### config.mk
export PLATFORM = asap7
export DESIGN_NAME = complex_integer_divider_unit
export DESIGN_NICKNAME = d
export VERILOG_FILES = /design/src/rtl/complex_integer_divider_unit.sv
export SDC_FILE = /design/constraint.sdc
export NUM_CORES = 1
export LEC_CHECK = 0
export BUFFER_PORTS_ARGS = -buffer_cell BUFx2_ASAP7_75t_R
export CORE_MARGIN = 1
export CORE_UTILIZATION = 49
export CORNER = BC
export CTS_CLUSTER_DIAMETER = 10
export CTS_CLUSTER_SIZE = 12
export DETAILED_ROUTE_END_ITERATION = 7
export GPL_ROUTABILITY_DRIVEN = 1
export PLACE_DENSITY = 0.72
export SLEW_MARGIN = 30
export SYNTH_ARGS = -nofsm -noshare
export SYNTH_HDL_FRONTEND = slang
export SYNTH_SLANG_ARGS = --single-unit
### constraint.sdc
# times in ps, capacitances in fF
create_clock -name clk -period 810 [get_ports clk]
set_input_delay 202.5 -clock clk [delete_from_list [all_inputs] [get_ports clk]]
set_output_delay 202.5 -clock clk [all_outputs]
set_load 10 [all_outputs]
### src/rtl/complex_integer_divider_unit.sv
// complex_integer_divider_unit
// Iterative radix-2 restoring divider for RV32M DIV/DIVU/REM/REMU in the
// complex-integer execution stage. Single-op occupancy: reserved by issue,
// started or cancelled by register read, held until the consumer releases it.
// Optional feature macro: RSD_DIV_EARLY_OUT_EN (divide-by-zero and signed
// overflow skip the iteration loop).
// The consumer-release input is named resultRelease because "release" is a
// reserved word in SystemVerilog.
module complex_integer_divider_unit #(
  parameter int DATA_WIDTH = 32
) (
  input  logic                  clk,
  input  logic                  rst,
  input  logic                  stall,
  input  logic                  reserve,
  input  logic                  req,
  input  logic                  reqFlushed,
  input  logic                  abort,
  input  logic [DATA_WIDTH-1:0] dividend,
  input  logic [DATA_WIDTH-1:0] divisor,
  input  logic                  isSigned,
  input  logic                  isRem,
  input  logic                  resultRelease,
  output logic                  free,
  output logic                  resultValid,
  output logic [DATA_WIDTH-1:0] result
);

  localparam int CNT_WIDTH = $clog2(DATA_WIDTH) + 1;

  typedef enum logic [2:0] {
    FREE,
    RESERVED,
    DIVIDING,
    FIXUP,
    FINISHED
  } state_t;

  state_t                state;
  logic [CNT_WIDTH-1:0]  counter;
  logic [DATA_WIDTH-1:0] part_rem;   // running partial remainder (always < |B|)
  logic [DATA_WIDTH-1:0] quo;        // dividend bits shift out, quotient bits shift in
  logic [DATA_WIDTH-1:0] abs_b;
  logic                  neg_q;
  logic                  neg_r;
  logic                  rem_sel;

  logic [DATA_WIDTH-1:0] abs_a_in;
  logic [DATA_WIDTH-1:0] abs_b_in;
  logic [DATA_WIDTH:0]   shifted;
  logic [DATA_WIDTH:0]   trial;
  logic                  step_ok;
  logic [DATA_WIDTH-1:0] fix_q;
  logic [DATA_WIDTH-1:0] fix_r;
  logic [DATA_WIDTH-1:0] fix_result;

`ifdef RSD_DIV_EARLY_OUT_EN
  logic early_hold;
  logic div_zero;
  logic signed_ovf;

  // Special operands whose result is known without iterating.
  always_comb begin
    div_zero   = (divisor == '0);
    signed_ovf = isSigned && (dividend == {1'b1, {(DATA_WIDTH-1){1'b0}}}) && (divisor == '1);
  end
`endif

  // Operand magnitudes taken at request time.
  always_comb begin
    abs_a_in = (isSigned && dividend[DATA_WIDTH-1]) ? -dividend : dividend;
    abs_b_in = (isSigned && divisor[DATA_WIDTH-1])  ? -divisor  : divisor;
  end

  // One restoring step: shift in the next dividend bit, trial-subtract |B| on a
  // DATA_WIDTH+1-bit value, keep the difference when it is non-negative.
  always_comb begin
    shifted = {part_rem, quo[DATA_WIDTH-1]};
    trial   = shifted - {1'b0, abs_b};
    step_ok = ~trial[DATA_WIDTH];
  end

  // Sign correction and quotient/remainder selection.
  always_comb begin
    fix_q      = neg_q ? -quo : quo;
    fix_r      = neg_r ? -part_rem : part_rem;
    fix_result = rem_sel ? fix_r : fix_q;
  end

  // Control FSM with registered status outputs and the iteration datapath.
  always_ff @(posedge clk) begin
    if (rst) begin
      state       <= FREE;
      free        <= 1'b1;
      resultValid <= 1'b0;
      result      <= '0;
      counter     <= '0;
      part_rem    <= '0;
      quo         <= '0;
      abs_b       <= '0;
      neg_q       <= 1'b0;
      neg_r       <= 1'b0;
      rem_sel     <= 1'b0;
`ifdef RSD_DIV_EARLY_OUT_EN
      early_hold  <= 1'b0;
`endif
    end else begin
      case (state)
        FREE: begin
          if (reserve) begin
            state <= RESERVED;
            free  <= 1'b0;
          end
        end

        RESERVED: begin
          if (reqFlushed) begin
            state <= FREE;
            free  <= 1'b1;
          end else if (req && !stall) begin
            abs_b   <= abs_b_in;
            neg_q   <= isSigned && (dividend[DATA_WIDTH-1] != divisor[DATA_WIDTH-1]) &&
                       (divisor != '0);
            neg_r   <= isSigned && dividend[DATA_WIDTH-1];
            rem_sel <= isRem;
`ifdef RSD_DIV_EARLY_OUT_EN
            if (div_zero || signed_ovf) begin
              // Preload what the full loop would have produced for these operands.
              quo        <= div_zero ? '1 : abs_a_in;
              part_rem   <= div_zero ? abs_a_in : '0;
              counter    <= '0;
              early_hold <= 1'b1;
              state      <= FIXUP;
            end else begin
              quo      <= abs_a_in;
              part_rem <= '0;
              counter  <= CNT_WIDTH'(DATA_WIDTH);
              state    <= DIVIDING;
            end
`else
            quo      <= abs_a_in;
            part_rem <= '0;
            counter  <= CNT_WIDTH'(DATA_WIDTH);
            state    <= DIVIDING;
`endif
          end
        end

        DIVIDING: begin
          if (abort) begin
            state <= FREE;
            free  <= 1'b1;
          end else begin
            part_rem <= step_ok ? trial[DATA_WIDTH-1:0] : shifted[DATA_WIDTH-1:0];
            quo      <= {quo[DATA_WIDTH-2:0], step_ok};
            counter  <= counter - 1'b1;
            if (counter == CNT_WIDTH'(1)) begin
              state <= FIXUP;
            end
          end
        end

        FIXUP: begin
          if (abort) begin
            state <= FREE;
            free  <= 1'b1;
          end
`ifdef RSD_DIV_EARLY_OUT_EN
          // Early-out ops spend one extra cycle here so resultValid lands at E0+2.
          else if (early_hold) begin
            early_hold <= 1'b0;
          end
`endif
          else begin
            result      <= fix_result;
            resultValid <= 1'b1;
            state       <= FINISHED;
          end
        end

        FINISHED: begin
          if (abort || (resultRelease && !stall)) begin
            state       <= FREE;
            free        <= 1'b1;
            resultValid <= 1'b0;
          end
        end

        default: begin
          state       <= FREE;
          free        <= 1'b1;
          resultValid <= 1'b0;
        end
      endcase
    end
  end

`ifndef SYNTHESIS
  // Reserving an occupied unit is an issue-stage protocol error; it is ignored.
  reserve_only_when_free: assert property (@(posedge clk) disable iff (rst)
    reserve |-> (state == FREE));
`endif

endmodule
# Word-level counts from Yosys, hierarchy flattened
# Cells that the tools add are included.
# classes
addsub,6
multipliers,0
div_mod_pow,0
n_lt_le_gt_ge,0
n_eq_ne,16
shifts,0
mux,34
n_bitwise,4
reduce_logical,19
# ops
operator,n
$mux 32,12
$neg 32->32,4
$pmux 32 s2,2
$sub 33x32->33,1
$reduce_bool 32->1,1
$mux 3,7
$mux 6,3
$pmux 3 s5,1
$ne 2x2->1 const B,7
$pmux 6 s2,1
$reduce_and 4->1,3
$eq 3x2->1 const B,2
$eq 6x1->1 const B,1
$logic_and 1x1->1,6
$mux 1,6
$ne 3x3->1 const B,2
$reduce_and 3->1,2
$sub 6x1->6 const B,1
$not 1->1,4
$pmux 1 s4,1
$eq 3x1->1 const B,1
$eq 3x3->1 const B,1
$logic_not 3->1,1
$pmux 1 s3,1
8 further kinds,8
# word_totals
reg_bits,142
latchBits,0
mem_bits_rw,0
romBits,0
in_bits,74
out_inout_bits,34
mem_count,0

# Depth between registers and ports, before layout
# Gate-level depths: netlist of run 1.
# depth
depth_word,5
ltp_mapped,14

# Least setup slack after synthesis of run 1
# Ideal clock, no wire load.
# synth_timing
path_kind,input to register
from,input dividend[4]
to,register quo[31]
setup_time_ps,15.2
arrival_ps,465.3
t_required_ps,794.8
setup_slack_ps,329.5
cell_stages,10
path_buffers,0
cell_sequence,OR4x1 > OR4x2 > OR4x2 > OR4x2 > OR5x1 > OR3x1 > OR3x1 > AND2x2 > OA222x2 > NOR2x1
# synth_between
elab_chain_cells,5
# synth_rtl
element,line_no,text
start: declaration,19,"input logic [DATA_WIDTH-1:0] dividend,"
$neg 32->32,71,abs_a_in = (isSigned && dividend[DATA_WIDTH-1]) ? -dividend : dividend;
$mux 32,71,
$mux 32,120,end else if (req && !stall) begin
$mux 32,117,if (reqFlushed) begin
$pmux 32 s2,108,case (state)
end signal: assignment,141,quo <= abs_a_in;
end signal: assignment,155,"quo <= {quo[DATA_WIDTH-2:0], step_ok};"
end: declaration,42,logic [DATA_WIDTH-1:0] quo;
# No other way between the ends. The select of a mux whose other input is x is not followed.
# A chain may end at the register's enable or synchronous reset.

==> results of run 1 <==
placed cells by master, fill, tap and decap left out, types with 28 or more instances in the layout:
master / count
AND2x2: 94
OA211x2: 100
OA21x2: 66
BUFx2: 107
INVx1: 99
XNOR2x2: 136
DFFHQNx1: 142
OAI21x1: 28
NAND2x1: 92
AND3x1: 50
AOI211x1: 30
AO21x1: 132
OR2x2: 31
OR3x1: 54
NOR2x1: 49
XOR2x2: 48
where the power goes:
part	internal (uW)	total [uW]	leakage (uW)	switching, uW
Sequential	289	316	0.0233	26.8
Combinational	227	424	0.109	196
Clock	208	327	0.00607	119
Total	724	1070	0.139	342
cells by family (layout without fill, tap and decap cells):
family / after synthesis / count (layout)
fa+ha+maj: 20 / 20
buf+inv: 195 / 245
flops: 142 / 142
compound gates: 443 / 443
simple gates: 428 / 428
xor+xnor: 186 / 186
metal layers:
layer | global-route usage | routed length [um] | up-vias
M1 | - | - | 5047
M2 | 0.253 | 1520 | 7145
M3 | 0.220 | 1940 | 708
M4 | 0.0272 | 398 | 90
M5 | 0.0228 | 94 | 0
M6 | 0 | 0 | 0
M7 | 0 | 0 | -
path summary, 6_finish.rpt:
path                                           endpoint  slack (ps)
worst max-delay path             abs_b[27]$_SDFFE_PP0P_         328
worst min-delay path            result[13]$_SDFFE_PP0P_          41
worst max register to register   abs_b[27]$_SDFFE_PP0P_         402
worst min register to register  result[13]$_SDFFE_PP0P_          41
registers in the layout, summed over array words and instances (netlist names):
signal and count:
result 32, free 1, part_rem 32, state 3
abs_b 32, neg_r 1, resultValid 1, rem_sel 1
quo 32, neg_q 1, counter 6
metrics by stage:
step,worst slack (ps),utilization,cells,hold slack [ps],cell area (um^2)
after CTS,343,0.532,1602,41.0,187
final,328,0.532,1602,40.7,187
after global routing,320,0.532,1602,42.6,187
after floorplan,329,-,1414,39.0,175
after global placement,273,0.514,1570,40.4,181
after detailed placement,274,0.514,1570,40.6,181
Yosys cell counts:
master,instances
OR3x4,3
AOI21x1,20
OA21x2,66
NAND2x2,1
OR4x2,4
AND5x1,9
NAND3x1,3
OA211x2,100
NAND2x1,92
OA222x2,1
DFFHQNx1,142
AND2x2,94
INVx1,99
OR2x4,3
AND3x1,50
XNOR2x1,2
BUFx2,92
BUFx3,3
AO21x1,132
XOR2x2,48
OA31x2,7
AND4x1,15
NOR3x1,3
AO211x2,2
MAJx2,19
OR5x1,5
OR3x1,54
AO31x2,2
AOI211x1,30
AO221x1,14
OR4x1,12
AO32x1,27
NOR2x1,49
XNOR2x2,136
OAI21x1,28
FAx1,1
AO22x1,8
BUFx6f,1
AOI221x1,1
OR2x2,31
OA221x2,1
OA22x2,2
AOI22x1,2
area by class of cell:
type,count,area share
flip-flops and latches,142,0.222
repair buffers,114,0.0450
well taps,138,0.0215
clock buffers,25,0.0307
multi-input cells,1077,0.655
inverters,99,0.0232
clock inverters,7,0.00343
critical path, cell delays in order:
cell and delay, ps:
BUFx2 15, NOR2x1 10, AND3x1 64, OA21x2 80
NAND2x1 9, BUFx3 33, OR4x1 42, OA21x2 14
NOR2x1 8
==> results.md, run 1 <==
* Hold WC Path Type: reg -> reg
* FP Rows at between 60 and 70
* DIE AREA at 437 um^2
* Final ANT Viol Nets at 0
* Tightest Pin Transition at 215 ps
* Reg area at 41.4 um^2
* Final cycle utilization of the critical path at 0.596
* Placer Congestion at 0.613
* CP Capture Type: flop
* DRT Wirelength at 3.95 mm
* Hold_buf cts at 0
* Reg clk slew, reported paths at 13 ps
* Final Hold Fails at 0
* Mapped Nets at 1489
* Core area at 351 um^2
* Routed wire per std cell at 2.47 um
* Synth cell types at 43
* Vias per cell at 8.11
* Avg Cell Area, Syn at 0.124 um^2
* DRC violations left at 0
* Min Tclk post-route at 482 ps
* Starting Density at 0.499
* Largest cells by area after synthesis: DFFHQNx1 24%, XNOR2x2 12%, OA211x2 6.7%
* Multi-input logic area at about 120 um^2
* N_diodes at 0
* Hold Path Depth at 1
* Vias in the first global route at 11500
* Chip Height at 20.9 um
* Vias at 13000
* Setup TNS Final at 0 ps
* Post-synthesis cell count at 1414
* DPL Wire Length at 3.01 mm
* Largest family of logic cells by synthesized area: compound AO/OA/AOI/OAI gates
* Share of layout cells above drive strength 1 at 0.455
* CTS root buffer: BUFx4
* Layout area overhead at 6.67%
* Adder-cell share of the synthesized area at 0.0154
* Slew Limit Fails at 0
* Total global routing track utilization at 0.108
* Reg2reg path depth at 11
* Post_cts resized at 0
* VDD IR max at 0.00211 V
* Worst Path Required at 859 ps
* PortBufs at about 110
* Setup bufs post-CTS at 0
* Crit path from: abort
* H-tree Lvls at 4
* Crit Path Max Fanout at 60
* Cts bufs inserted at 17
* Clock Path Buffers at 2
* PnR Total Power at 1070 uW
* Simple-gate share of the synthesized area at 0.223
* Seq/Total Area, Yosys at 0.236
* Worst EP arrival at roughly 530 ps
* Crit path kind: in -> reg
* Pin count of the biggest net entering global routing at 61
* 1st-pass router iterations at 4
* TritonCTS clock tree: built
* Die X at around 21 um
* Area leader, netlist: DFFHQNx1
* # clock sinks at between 100 and 150
* Startpoint types: input pin
* Compound-Gate Fraction of Synth Area at 0.289
* Max Freq at 2.07 GHz
* Mapped cell area at 175 um^2
* Count of final setup violators at 0
* Yosys warning count at 1
* Register bit total from synthesis at around 140
* Max-cap viol count at 0
* Net total in the final layout at 1526
* Total grt overflow at 0
* Post-synth top area share at 0.236
* Clock skew at 4.13 ps
* Leak Pwr at 0.139 uW
* Worst skew pair latency at 64 ps
* Relative slew slack at 0.327
* DRT iter0 DRCs at 282
* Top Ports at 108
* Global-route wire length before repair at 5.99 mm
* Post-synthesis xor/xnor area fraction at 0.170
* Status: finished, final reports clean
* Hold Startpoint: result[13]$_SDFFE_PP0P_
* RSZ-0062 raised after global routing: false
* Worst r2r src: state[1]$_SDFFE_PP0P_
* Layout fillers at 1861
* PD cells at roughly 5700 nW/um^2
Power figures use the tool's default switching activity.
==> run 2, diff against run 1 <==
==> constraint.sdc (replaced) <==
# times in ps, capacitances in fF
create_clock -name clk -period 470 [get_ports clk]
set_input_delay 117.5 -clock clk [delete_from_list [all_inputs] [get_ports clk]]
set_output_delay 117.5 -clock clk [all_outputs]
set_load 10 [all_outputs]
==> run 2 against run 1 <==
Effect of this change: design area up 0.49%; cell count up 0.56%; first-iteration DRC count grew 51%; non-clock buffer count is 9 higher; critical path depth up 3.
==> results.md, run 2 (synthesis gave the netlist of run 1 again) <==
* Status: finished, final reports clean (unchanged)
* Reg clk slew, reported paths at 14 ps (was 13 ps)
* Crit path cell chain: INVx1, FAx1, INVx1, MAJx2, AOI211x1, OA31x2, OA21x2, OA21x2, AO21x1, AND2x2, OR3x1, AO32x1 (was BUFx2, NOR2x1, AND3x1, OA21x2, NAND2x1, BUFx3, OR4x1, OA21x2, NOR2x1)
* Post-Layout Cell Count at 1611 (was 1602)
* H-tree Lvls at 4 (unchanged)
* Total global routing track utilization at 0.110 (was 0.108)
* Reg power frac at 0.296 (about the same)
* N_diodes at 0 (unchanged)
* Worst EP arrival at 454 ps (was 532 ps)
* Global-route wire length before repair at 6.11 mm (was 5.99 mm)
* Placer Congestion at 0.606 (was 0.613)
* P_int at 1240 uW (was 724 uW)
* # clock sinks at 142 (unchanged)
* WP depth at 12 (was 9)
* Starting Density at 0.499 (unchanged)
* DRT M2 WL at 1.52 mm (about the same)
* Die X at 20.9 um (unchanged)
* Min Tclk post-route at just under 400 ps
* Share of layout cells above drive strength 1 at 0.458 (was 0.455)
* VDD IR max at 0.00347 V (was 0.00211 V)
* Setup bufs post-CTS at 0 (unchanged)
* Post_cts resized at 0 (unchanged)
* Clock skew at 4.50 ps (was 4.13 ps)
* Detail Route M4 WL at 415 um (was 398 um)
* R2R setup slack at 76 ps (was 402 ps)
* CTS root buffer: BUFx4 (unchanged)
* Relative slew slack at 0.388 (was 0.327)
* DRC violations left at 0 (unchanged)
* CP Capture Type: flop (unchanged)
* Crit path kind: reg -> reg (was in -> reg)
* Commonest non-fill, non-tap cell in the layout: DFFHQNx1 (unchanged)
* Worst r2r src: part_rem[0]$_SDFFE_PP0P_ (was state[1]$_SDFFE_PP0P_)
* Hold_buf cts at 0 (unchanged)
* Total grt overflow at 0 (unchanged)
* Final cycle utilization of the critical path at 0.838
* Slew Limit Fails at 0 (unchanged)
* Top Ports at 108 (unchanged)
* Cts bufs inserted at 17 (unchanged)
* RSZ-0062 raised after global routing: false (unchanged)
* Cell area after placement at 181 um^2 (about the same)
* DPL Wire Length at 3.06 mm (was 3.01 mm)
* Net total in the final layout at 1535 (was 1526)
* Crit Path Max Fanout at 20 (was 60)
* Clk pwr share at 0.302 (was 0.307)
* CP Buf/Inv Count at 2 (unchanged)
* DIE AREA at 437 um^2 (unchanged)
* Startpoint types: flop (was input pin)
* Hold WC Path Type: reg -> reg (unchanged)
* Pin count of the biggest net entering global routing at 60 (was 61)
* Max-cap viol count at 0 (unchanged)
* Final ANT Viol Nets at 0 (unchanged)
* Crit path from: part_rem[0]$_SDFFE_PP0P_ (was abort)
* Core area at 351 um^2 (unchanged)
* Placed Cells at 1577 (was 1570)
* TritonCTS clock tree: built (unchanged)
* Worst skew pair latency at 64 ps (about the same)
* P_sw at 595 uW (was 342 uW)
* Count of final setup violators at 0 (unchanged)
* DRT iter0 DRCs at 426 (was 282)
* Max Freq at 2.54 GHz
* Vias per cell at 8.08 (was 8.11)
* Logic pwr share at 0.402 (was 0.397)
* PortBufs at 107 (unchanged)
* PD cells at 9750 nW/um^2 (was 5700 nW/um^2)
* Vias in the first global route at 11900 (was 11500)
* Final Hold Fails at 0 (unchanged)
* Crit path to: part_rem[26]$_SDFFE_PP0P_ (was abs_b[27]$_SDFFE_PP0P_)
* Clock Path Buffers at 2 (unchanged)
* M3 WL at 1.96 mm (was 1.94 mm)
* 1st-pass router iterations at 4 (unchanged)
* Crit Reg-Reg Endpoint: part_rem[26]$_SDFFE_PP0P_ (was abs_b[27]$_SDFFE_PP0P_)
* Max stage delay cell, worst path: DFFHQNx1 (was OA21x2)
* Tightest Pin Transition at 196 ps (was 215 ps)
* Post-route cell area at 188 um^2 (was 187 um^2)
* FP Rows at 69 (unchanged)
* Max incr delay on CP at 58 ps (was 80 ps)
* Most frequent cells in the layout: 142 x DFFHQNx1, 136 x XNOR2x2, 132 x AO21x1, 109 x BUFx2, 100 x OA211x2 (was 142 x DFFHQNx1, 136 x XNOR2x2, 132 x AO21x1, 107 x BUFx2, 100 x OA211x2)
* Vias at 13000 (about the same)
* Chip Height at 20.9 um (unchanged)
* Leak Pwr at 0.140 uW (was 0.139 uW)
* Setup TNS Final at 0 ps (unchanged)
* Layout area overhead at 7.20% (was 6.67%)
* DRT Wirelength at 4.00 mm (was 3.95 mm)
* PnR Total Power at 1830 uW (was 1070 uW)
* CP top delay family: compound AO/OA/AOI/OAI gates (was simple AND/OR/NAND/NOR gates)
* Switching Fraction at 0.325 (was 0.321)
* Reg2reg path depth at 12 (was 11)
* Worst Path Required at 531 ps (was 859 ps)
* Routed wire per std cell at 2.48 um (was 2.47 um)
-- run 2: changes by cell type in the layout (fill, tap and decap cells not counted), sizes merged --
cell / before / now
BUF: 139 / 148
-- run 2: through the flow --
step | worst slack (ps) | hold slack [ps] | util
3_3_place_gp | 52.5 | 40.4 | 0.516
5_1_grt | 67.9 | 42.3 | 0.535
2_1_floorplan | 74.5 | 39.0 | -
3_5_place_dp | 49.8 | 40.3 | 0.516
4_1_cts | 83.7 | 40.9 | 0.534
6_report | 76.4 | 40.7 | 0.535
-- run 2: worst min-delay path by stage --
stage / startpoint / to / slack, ps / cells after the start
after floorplan: result[13]$_SDFFE_PP0P_ / result[13]$_SDFFE_PP0P_ / 39 / 1
after global placement: result[17]$_SDFFE_PP0P_ / result[17]$_SDFFE_PP0P_ / 40 / 1
after detailed placement: result[17]$_SDFFE_PP0P_ / result[17]$_SDFFE_PP0P_ / 40 / 1
after CTS: result[13]$_SDFFE_PP0P_ / result[13]$_SDFFE_PP0P_ / 41 / 1
after global routing: result[14]$_SDFFE_PP0P_ / result[14]$_SDFFE_PP0P_ / 42 / 1
final: result[17]$_SDFFE_PP0P_ / result[17]$_SDFFE_PP0P_ / 41 / 1
-- run 2: power groups by stage --
stage / Combinational [uW] / Sequential, uW / Clock (uW)
4_1_cts: 724 / 546 / 555
2_1_floorplan: 666 / 539 / 0
6_report: 735 / 542 / 554
3_5_place_dp: 722 / 561 / 0
5_1_grt: 759 / 544 / 568
3_3_place_gp: 717 / 561 / 0
-- run 2: area by class of cell --
type	count	area, um^2
clock buffers	25	5.53
clock inverters	7	0.685
fillers	1890	163
inverters	99	4.33
multi-input cells	1077	122
flip-flops and latches	142	41.4
well taps	138	4.02
repair buffers	123	9.49
-- run 2: layer usage --
layer | global-route usage | up-vias | part of all wire
M2 | 0.251 | 7153 | 0.38
M5 | 0.0236 | 2 | 0.025
M1 | - | 5065 | -
M6 | 0 | 0 | 0
M4 | 0.0298 | 98 | 0.10
M3 | 0.227 | 699 | 0.49
M7 | 0 | - | 0
==> run 3, diff against run 2 <==
--- a/config.mk
+++ b/config.mk
@@ -5,6 +5,7 @@
 export SDC_FILE = /design/constraint.sdc
 export NUM_CORES = 1
 export LEC_CHECK = 0
+export ABC_AREA = 1
 export BUFFER_PORTS_ARGS = -buffer_cell BUFx2_ASAP7_75t_R
 export CORE_MARGIN = 1
 export CORE_UTILIZATION = 49
==> constraint.sdc (replaced) <==
# times in ps, capacitances in fF
create_clock -name clk -period 363 [get_ports clk]
set_input_delay 90.75 -clock clk [delete_from_list [all_inputs] [get_ports clk]]
set_output_delay 90.75 -clock clk [all_outputs]
set_load 10 [all_outputs]
==> run 3 against run 2 <==
Effect of this change: via count increased by 18%; count of clock-buffer cells in the layout increased by 3; core utilization shrank 0.50 points; hold slack improved by 0.76 ps; non-clock buffer count up 18; clock power rose by 26%; critical path type unchanged; critical endpoint is now part_rem[27]$_SDFFE_PP0P_.
==> results.md, run 3 <==
* DIE AREA at 507 um^2 (was 437 um^2)
* Reg power frac at 0.305 (was 0.296)
* Reg2reg path depth at 15 (was 12)
* Chip Height at 22.5 um (was 20.9 um)
* DRT Wirelength at 4.59 mm (was 4.00 mm)
* Crit path from: part_rem[28]$_SDFFE_PP0P_ (was part_rem[0]$_SDFFE_PP0P_)
* Setup bufs post-CTS at 0 (unchanged)
* Top Ports at 108 (unchanged)
* Crit path kind: reg -> reg (unchanged)
* P_int at 1370 uW (was 1240 uW)
* FP Rows at 75 (was 69)
* Clock skew at 5.29 ps (was 4.50 ps)
* Final ANT Viol Nets at 0 (unchanged)
* Leak Pwr at 0.154 uW (was 0.140 uW)
* Largest cells by area after synthesis: DFFHQNx1 20%, AOI21x1 14%, NAND2x1 8.7% (was DFFHQNx1 24%, XNOR2x2 12%, OA211x2 6.7%)
* Area leader, netlist: DFFHQNx1 (unchanged)
* Crit Path Max Fanout at 19 (was 20)
* Vias per cell at 7.43 (was 8.08)
* Reg area at 41.4 um^2 (unchanged)
* Die X at 22.5 um (was 20.9 um)
* Share of layout cells above drive strength 1 at 0.266 (was 0.458)
* Final Hold Fails at 0 (unchanged)
* Crit Reg-Reg Endpoint: part_rem[27]$_SDFFE_PP0P_ (was part_rem[26]$_SDFFE_PP0P_)
* H-tree Lvls at 4 (unchanged)
* VDD IR max at 0.00501 V (was 0.00347 V)
* Max-cap viol count at 0 (unchanged)
* Top post-synthesis cells by count: 241 x AOI21x1, 234 x INVx1, 205 x NAND2x1, 171 x NOR2x1, 146 x AO21x1 (was 142 x DFFHQNx1, 136 x XNOR2x2, 132 x AO21x1, 100 x OA211x2, 99 x INVx1)
* Seq/Total Area, Yosys at 0.201 (was 0.236)
* Slew Limit Fails at 0 (unchanged)
* Cell area after placement at 214 um^2 (was 181 um^2)
* Routed wire per std cell at 2.22 um (was 2.48 um)
* PnR Total Power at 2100 uW (was 1830 uW)
* Most frequent cells in the layout: 241 x AOI21x1, 234 x INVx1, 205 x NAND2x1, 170 x NOR2x1, 146 x AO21x1 (was 142 x DFFHQNx1, 136 x XNOR2x2, 132 x AO21x1, 109 x BUFx2, 100 x OA211x2)
* Cts bufs inserted at 17 (unchanged)
* Post-synthesis cell count at 1852 (was 1414)
* R2R setup slack at 38 ps (was 76 ps)
* Worst r2r src: part_rem[28]$_SDFFE_PP0P_ (was part_rem[0]$_SDFFE_PP0P_)
* Core area at 414 um^2 (was 351 um^2)
* Commonest non-fill, non-tap cell in the layout: AOI21x1 (was DFFHQNx1)
* Post-synth top area share at 0.201 (was 0.236)
* PortBufs at 107 (unchanged)
* Mapped Nets at 1927 (was 1489)
* Startpoint types: flop (unchanged)
* 1st-pass router iterations at 4 (unchanged)
* Main synth FF type: DFFHQNx1 (unchanged)
* Synth cell types at 40 (was 43)
* Avg Cell Area, Syn at 0.111 um^2 (was 0.124 um^2)
* Starting Density at 0.498 (was 0.499)
* Final cycle utilization of the critical path at 0.896 (was 0.838)
* Setup TNS Final at 0 ps (unchanged)
* DRC violations left at 0 (unchanged)
* Register bit total from synthesis at 142 (unchanged)
* Mapped cell area at 206 um^2 (was 175 um^2)
* Reg clk slew, reported paths at 12 ps (was 14 ps)
* Crit path to: part_rem[27]$_SDFFE_PP0P_ (was part_rem[26]$_SDFFE_PP0P_)
* Status: finished, final reports clean (unchanged)
* Share of flip-flops with an asynchronous set or reset at 0 (unchanged)
* Net total in the final layout at 1981 (was 1535)
* # clock sinks at 142 (unchanged)
* Worst skew pair latency at 66 ps (was 64 ps)
* Pin count of the biggest net entering global routing at 41 (was 60)
* Util after Layout at 0.530 (was 0.535)
* Post-route cell area at 220 um^2 (was 188 um^2)
* Relative slew slack at 0.387 (was 0.388)
* DPL Wire Length at 3.72 mm (was 3.06 mm)
* Total grt overflow at 0 (unchanged)
* Min Tclk post-route at 325 ps (was 394 ps)
* Count of final setup violators at 0 (unchanged)
* Layout fillers at 2200 (was 1890)
* Clk pwr share at 0.332 (was 0.302)
* Logic pwr share at 0.363 (was 0.402)
* Tightest Pin Transition at 196 ps (about the same)
* Placer Congestion at 0.614 (was 0.606)
* PD cells at 9540 nW/um^2 (was 9750 nW/um^2)
* Vias at 15400 (was 13000)
* Hold_buf cts at 0 (unchanged)
* Multi-input logic area at 146 um^2 (was 122 um^2)
* Worst Path Required at 413 ps (was 531 ps)
* N_diodes at 0 (unchanged)
* CTS root buffer: BUFx4 (unchanged)
* Vias in the first global route at 14100 (was 11900)
* TritonCTS clock tree: built (unchanged)
* Total global routing track utilization at 0.110 (about the same)
* DRT iter0 DRCs at 286 (was 426)
* Clock Path Buffers at 2 (unchanged)
* CP Capture Type: flop (unchanged)
* Switching Fraction at 0.346 (was 0.325)
* Layout area overhead at 6.35% (was 7.20%)
* Most frequent cell after synthesis: AOI21x1 (was DFFHQNx1)
* Post_cts resized at 0 (unchanged)
* Worst EP arrival at 376 ps (was 454 ps)
* Yosys warning count at 1 (unchanged)
* Max Freq at 3.07 GHz (was 2.54 GHz)
* P_sw at 725 uW (was 595 uW)
* Hold WC Path Type: in -> reg (was reg -> reg)
* Global-route wire length before repair at 7.21 mm (was 6.11 mm)
* RSZ-0062 raised after global routing: false (unchanged)
## run 3: stage by stage
step / hold WS, ps / instances / setup WS (ps)
6_report: 41.4 / 2069 / 37.7
5_1_grt: 37.4 / 2069 / 25.3
4_1_cts: 37.8 / 2069 / 42.0
3_5_place_dp: 43.7 / 2037 / 47.6
3_3_place_gp: 44.1 / 2037 / 51.5
2_1_floorplan: 40.7 / 1852 / 78.8
## run 3: worst min-delay path by stage
stage / startpoint / to / slack (ps) / cells past startpoint
2_1_floorplan: resultValid$_SDFFE_PP0P_ / resultValid$_SDFFE_PP0P_ / 41 / 1
3_3_place_gp: counter[4]$_SDFFE_PP0P_ / counter[4]$_SDFFE_PP0P_ / 44 / 1
3_5_place_dp: counter[4]$_SDFFE_PP0P_ / counter[4]$_SDFFE_PP0P_ / 44 / 1
4_1_cts: isRem / rem_sel$_SDFFE_PP0P_ / 38 / 2
5_1_grt: isRem / rem_sel$_SDFFE_PP0P_ / 37 / 2
6_report: isRem / rem_sel$_SDFFE_PP0P_ / 41 / 2
## run 3: cells by family (layout without fill, tap and decap cells)
group	count (synthesis)	after routing	synth area share
flip-flops	142	142	0.201
AO/OA/AOI/OAI	650	650	0.342
XOR/XNOR	122	122	0.0948
AND/OR/NAND/NOR	589	589	0.269
adder cells (fa/ha/maj)	3	3	0.00226
buffers and inverters	346	413	0.0917
## run 3: metal layers
metal | GRT usage | routed length (um) | vias to the layer above
M7 | 0 | 0 | -
M6 | 0 | 0 | 0
M5 | 0.0178 | 74 | 0
M4 | 0.0194 | 398 | 64
M3 | 0.220 | 2230 | 785
M2 | 0.275 | 1880 | 8353
M1 | - | - | 6161
## run 3: area by class of cell
| class | instances | share of cell area |
|---|---|---|
| repair buffers | 141 | 0.0499 |
| multi-input cells | 1364 | 0.666 |
| inverters | 240 | 0.0483 |
| well taps | 150 | 0.0199 |
| clock inverters | 4 | 0.00146 |
| clock buffers | 28 | 0.0261 |
| flip-flops and latches | 142 | 0.189 |
## run 3: power by group through the flow
stage	combinational [uW]	sequential [uW]	clock, uW
floorplan	678	650	0
CTS	760	639	697
detailed placement	758	657	0
global placement	753	657	0
global route	792	640	717
finish	760	639	696
## run 3: worst max-delay path, cell delays in order (launching register included)
cell,delay [ps]
DFFHQNx1,53
INVx2,19
NAND2x2,13
NAND2x2,17
NOR2x1,16
NAND2x1,20
NOR2x2,15
INVx2,10
NOR2x1,10
OAI21x1,11
NAND3x2,11
NAND2x2,38
INVx3,27
NAND2x1,19
NAND2x1,9
AOI21x1,9
